===== config.mk =====
export PLATFORM = ihp-sg13g2
export DESIGN_NAME = exh_vector_sweeper
export DESIGN_NICKNAME = d
export VERILOG_FILES = /design/src/rtl/exh_vector_sweeper.sv
export SDC_FILE = /design/constraint.sdc
export NUM_CORES = 1
export LEC_CHECK = 0
export BUFFER_PORTS_ARGS = -buffer_cell sg13g2_buf_2
export CAP_MARGIN = 5
export CORE_UTILIZATION = 35
export DETAILED_ROUTE_END_ITERATION = 6
export PLACE_DENSITY = 0.63
export SLEW_MARGIN = 20
export SYNTH_ARGS = -nofsm -noshare
export SYNTH_HDL_FRONTEND = slang
export SYNTH_SLANG_ARGS = --single-unit

===== constraint.sdc =====
create_clock -name CK -period 1.3 [get_ports CK]
set_input_delay 0.195 -clock CK [delete_from_list [all_inputs] [get_ports CK]]
set_output_delay 0.195 -clock CK [all_outputs]
set_load 0.1 [all_outputs]

===== src/rtl/exh_vector_sweeper.sv =====
// rtl/exh_vector_sweeper.sv - exhaustive binary/Gray vector sweeper with record stream and MISR
module exh_vector_sweeper #(
  parameter int IN_W   = 5,
  parameter int OUT_W  = 1,
  parameter int SETTLE = 1
) (
  input  logic              CK,
  input  logic              reset,
  input  logic              start,
  input  logic              gray_mode,
  input  logic              abort,
  output logic [IN_W-1:0]   dut_in,
  input  logic [OUT_W-1:0]  dut_out,
  output logic              rec_valid,
  input  logic              rec_ready,
  output logic [IN_W-1:0]   rec_vec,
  output logic [OUT_W-1:0]  rec_resp,
  output logic [IN_W:0]     vec_count,
  output logic [15:0]       signature,
  output logic              busy,
  output logic              done
);

  localparam int CW = (SETTLE > 1) ? $clog2(SETTLE) : 1;
  localparam logic [CW-1:0] CNT_LAST = CW'(SETTLE - 1);
  localparam logic [IN_W:0] IDX_LAST = {1'b0, {IN_W{1'b1}}};

  typedef enum logic [1:0] {IDLE, APPLY, OUT} state_t;

  state_t          state;
  logic            mode;
  logic [CW-1:0]   cnt;
  logic [IN_W-1:0] next_lo;
  logic [15:0]     resp16;
  logic [15:0]     misr_next;

  function automatic logic [IN_W-1:0] vec_of(input logic [IN_W-1:0] b, input logic g);
    return g ? (b ^ (b >> 1)) : b;
  endfunction

  assign next_lo = vec_count[IN_W-1:0] + IN_W'(1);

  always_comb begin
    resp16 = '0;
    resp16[OUT_W-1:0] = dut_out;
  end

  assign misr_next = {signature[14:0], 1'b0} ^ (signature[15] ? 16'h1021 : 16'h0000) ^ resp16;

  always_ff @(posedge CK or negedge reset) begin
    if (!reset) begin
      state     <= IDLE;
      mode      <= 1'b0;
      cnt       <= '0;
      dut_in    <= '0;
      rec_valid <= 1'b0;
      rec_vec   <= '0;
      rec_resp  <= '0;
      vec_count <= '0;
      signature <= 16'hFFFF;
      busy      <= 1'b0;
      done      <= 1'b0;
    end else begin
      case (state)
        IDLE: begin
          if (start) begin
            state     <= APPLY;
            mode      <= gray_mode;
            cnt       <= '0;
            vec_count <= '0;
            dut_in    <= '0;
            signature <= 16'hFFFF;
            busy      <= 1'b1;
            done      <= 1'b0;
          end
        end
        APPLY: begin
          if (abort) begin
            state     <= IDLE;
            busy      <= 1'b0;
            rec_valid <= 1'b0;
            done      <= 1'b0;
          end else if (cnt == CNT_LAST) begin
            // capture only after dut_in has been held for the full settle window
            rec_resp  <= dut_out;
            rec_vec   <= dut_in;
            signature <= misr_next;
            rec_valid <= 1'b1;
            state     <= OUT;
          end else begin
            cnt <= cnt + CW'(1);
          end
        end
        OUT: begin
          if (abort) begin
            state     <= IDLE;
            busy      <= 1'b0;
            rec_valid <= 1'b0;
            done      <= 1'b0;
          end else if (rec_ready) begin
            rec_valid <= 1'b0;
            if (vec_count == IDX_LAST) begin
              state <= IDLE;
              busy  <= 1'b0;
              done  <= 1'b1;
            end else begin
              vec_count <= vec_count + (IN_W+1)'(1);
              dut_in    <= vec_of(next_lo, mode);
              cnt       <= '0;
              state     <= APPLY;
            end
          end
        end
        default: state <= IDLE;
      endcase
    end
  end

endmodule


==> metrics.md <==
| Metric | Value |
|---|---|
| Syn Nets | `215` |
| Delay of the slowest cell on the worst path | `260 ps` |
| Post-route DRC | `0` |
| Max frequency | `853 MHz` |
| Type of origin of the critical path | `flop` |
| Final Wtd Congestion | `0.472` |
| RSZ-0062 raised after global routing | `no` |
| Number of buffers and inverters on the critical path | `2` |
| Required time worst endpoint | `1410 ps` |
| Largest net degree at the start of global routing | `9` |
| Relative area change from synthesis to final layout | `16.8%` |
| Period utilisation layout | `0.902` |
| Register bit count reported by yosys | `38` |
| Overall Global Routing Usage | `0.0489` |
| Placeable core region | `9770 sq um` |
| Net switching power | `1170 uW` |
| Leakage power summed over all cells | `0.374 uW` |
| Routed length on Metal2 | `3.53 mm` |
| Area after detailed placement | `3890 sq um` |
| Final-layout setup total negative slack | `0 ps` |
| Chip Width | `135 um` |
| Path category of the worst min-delay check | `in -> reg` |
| Hold buffers post-CTS | `0` |
| Detailed Route Iter0 Violations | `72` |
| Chain of cells forming the critical path | `buf_1 > o21ai_1 > a221oi_1 > buf_1 > mux2_1` |
| Commonest non-fill, non-tap cell in the layout | `sg13g2_buf_2` |
| Detailed-routing iteration count for the pre-antenna-repair pass | `4` |
| Clock root buffer | `sg13g2_buf_4` |
| Count of placed standard cells in the final layout, fillers left out | `275` |
| Crit-path max FO | `8` |
| Routed vias | `1517` |
| Maximum clock path buffer count | `2` |
| Count of cells resized by post-cts repair | `0` |
| Number of unique standard cell types used by synthesis | `28` |
| Total non-filler cell area in the finished layout | `4060 sq um` |
| Compound-cell area share of the yosys netlist | `0.147` |
| Top-level I/O count | `43` |
| Internal power of the cells | `2420 uW` |
| Proportion of power drawn by combinational gates | `0.310` |
| Normalized max-slew margin | `0.858` |
| Worst-Margin Slew | `356 ps` |
| Post-layout minimum cycle time | `1170 ps` |
| Clock tree sinks | `38` |
| Syn. warnings | `1` |
| Metal3 WL | `2.66 mm` |
| Number of max-fanout violations in the final report | `0` |
| Most used DFF post-synth | `sg13g2_dfrbpq_1` |
| Parity-gate share of the synthesized area counting xor and xnor cells | `0.0167` |
| Final routed wirelength across all metal layers | `6.26 mm` |
| Top cell by count, worst path | `sg13g2_buf_1` |
| Post CTS Setup Buffer Count | `0` |
| Number of nets at the end of the flow | `278` |
| Basic-gate share of the synthesized area counting and, or, nand and nor cells | `0.162` |
| Critical setup path kind | `reg -> reg` |
| Remaining antenna violation count | `0` |
| Final clock skew | `4.28 ps` |
| Ranking of synthesized cells by area | `sg13g2_dfrbpq_1 54%, sg13g2_o21ai_1 7.0%, sg13g2_nand2_1 6.7%` |
| Result of the run | `finished clean` |
| Area share of the largest cell type after synthesis | `0.535` |
| Share of layout cells above drive strength 1 | `0.218` |
| Setup violations, final | `0` |
| Post-synthesis area per instance | `16.7 sq um` |
| Multiplexer share of the synthesized area | `0.0574` |
| DP Cell Count | `260` |
| Cell type with the highest aggregate area in the netlist | `sg13g2_dfrbpq_1` |
| Main combinational cell family by area after synthesis | `simple AND/OR/NAND/NOR gates` |
| Insertion delay to the later sink of the worst-skew pair | `230 ps` |
| Endpoint class of the critical path | `flop` |
| Global-route wire length before repair | `9.73 mm` |
| # H-tree levels | `3` |
| Total congestion overflow | `0` |
| Average via count per standard cell | `5.52` |
| Clock group share of total power | `0.157` |
| Initial antenna violation count | `0` |
| Wire length per cell | `22.8 um` |
| Length of routed Metal4 wiring | `78 um` |
| CTS tree | `done` |
| Placement row count | `26` |
| Top library cells by usage in the layout, fill and taps aside | `44 x sg13g2_buf_2, 36 x sg13g2_dfrbpq_1, 32 x sg13g2_nand2_1, 27 x sg13g2_inv_1, 27 x sg13g2_o21ai_1` |
| Ant. Diodes | `0` |
| Initial Util | `0.356` |
| CP Data Arrival Time | `1280 ps` |
| Well Taps | `0` |
| Net switching share of the total power | `0.326` |
| Cells after Synth | `208` |
| Detail Placement HPWL | `4.82 mm` |
| Vias in the first global route | `1527` |
| Seq/Total Area, Yosys | `0.535` |
| Number of maximum-capacitance violations | `0` |
| Fill cell total of the finished layout | `609` |
| Pwr Density | `884 nW/um^2` |
| Flop pwr share | `0.532` |
| Vertical die dimension | `135 um` |
| Final max-slew violation count | `0` |
| Final design utilization | `0.416` |
| Buffers added on ports | `42` |
| Count of endpoints failing hold in the final timing report | `0` |
| Top cell family by delay on the critical path | `buffers and inverters` |
| Clock slew at reported path FFs | `40 ps` |
| Slowest-stage cell, CP | `sg13g2_dfrbpq_1` |
| Num CTS Buffers | `9` |
| IR Drop Worst-Case VDD | `6010 uV` |
| Total die area | `18100 sq um` |
| Post-synthesis cell area | `3480 sq um` |
[flip-flops by register name, summed over array words and instances, names as in the netlist, 2 cells and up]
signal,flops
signature,16
vec_count,6
rec_vec,5
dut_in,4
state,2
[power by group through the flow]
stage          Combinational (uW)  Sequential [uW]  Clock (uW)
2_1_floorplan                 681             2150           0
3_3_place_gp                 1120             1930           0
3_5_place_dp                 1120             1940           0
4_1_cts                      1130             1920         583
5_1_grt                      1190             1940         638
6_report                     1120             1910         566
[metrics by stage]
step	total power [uW]	setup slack (ps)	hold WS [ps]
global route	3760	77.3	148
floorplan	2830	5.46	272
detailed placement	3060	174	293
finish	3590	128	158
CTS	3630	152	154
global placement	3050	220	287
[cell type report]
| cell class | count | area [sq um] | area share |
|---|---|---|---|
| timing repair buffer | 64 | 561 | 0.138 |
| sequential | 38 | 1870 | 0.459 |
| multi-input combinational | 133 | 1330 | 0.328 |
| inverter | 25 | 136 | 0.0335 |
| clock inverter | 2 | 10.9 | 0.00268 |
| clock buffer | 13 | 160 | 0.0393 |
[kinds of logic after synthesis]
family	count (synthesis)
buffers and inverters	37
XOR/XNOR	4
AO/OA/AOI/OAI	50
AND/OR/NAND/NOR	68
multiplexers	11
flip-flops	38
[routing by layer]
| layer | track usage | up-vias | part of all wire |
|---|---|---|---|
| Metal1 | - | 840 | - |
| Metal2 | 0.131 | 662 | 0.56 |
| Metal3 | 0.0719 | 15 | 0.42 |
| Metal4 | 0 | 0 | 0.012 |
| Metal5 | 0 | - | 0 |
[worst paths after layout]
| kind | startpoint | to | slack, ps | depth (start not counted) |
|---|---|---|---|---|
| worst max-delay path | state[1] | dut_in[2] | 130 | 5 |
| worst min-delay path | abort | state[1] | 160 | 2 |
| worst max register to register | state[1] | dut_in[2] | 130 | 5 |
| worst min register to register | signature[2] | signature[2] | 300 | 2 |
| max in group asynchronous | reset | signature[5] | 720 | 3 |
| min in group asynchronous | reset | vec_count[2] | 220 | 1 |
[cell usage after synthesis (all sizes together) (3+ instances only)]
library cell   n
dfrbpq        38
nand2         32
o21ai         27
inv           25
buf           12
mux2          11
a21o           9
a21oi          9
nand2b         8
nor2           8
nor2b          5
nor3           5
a221oi         4
and2           3
Power figures use the tool's default switching activity.
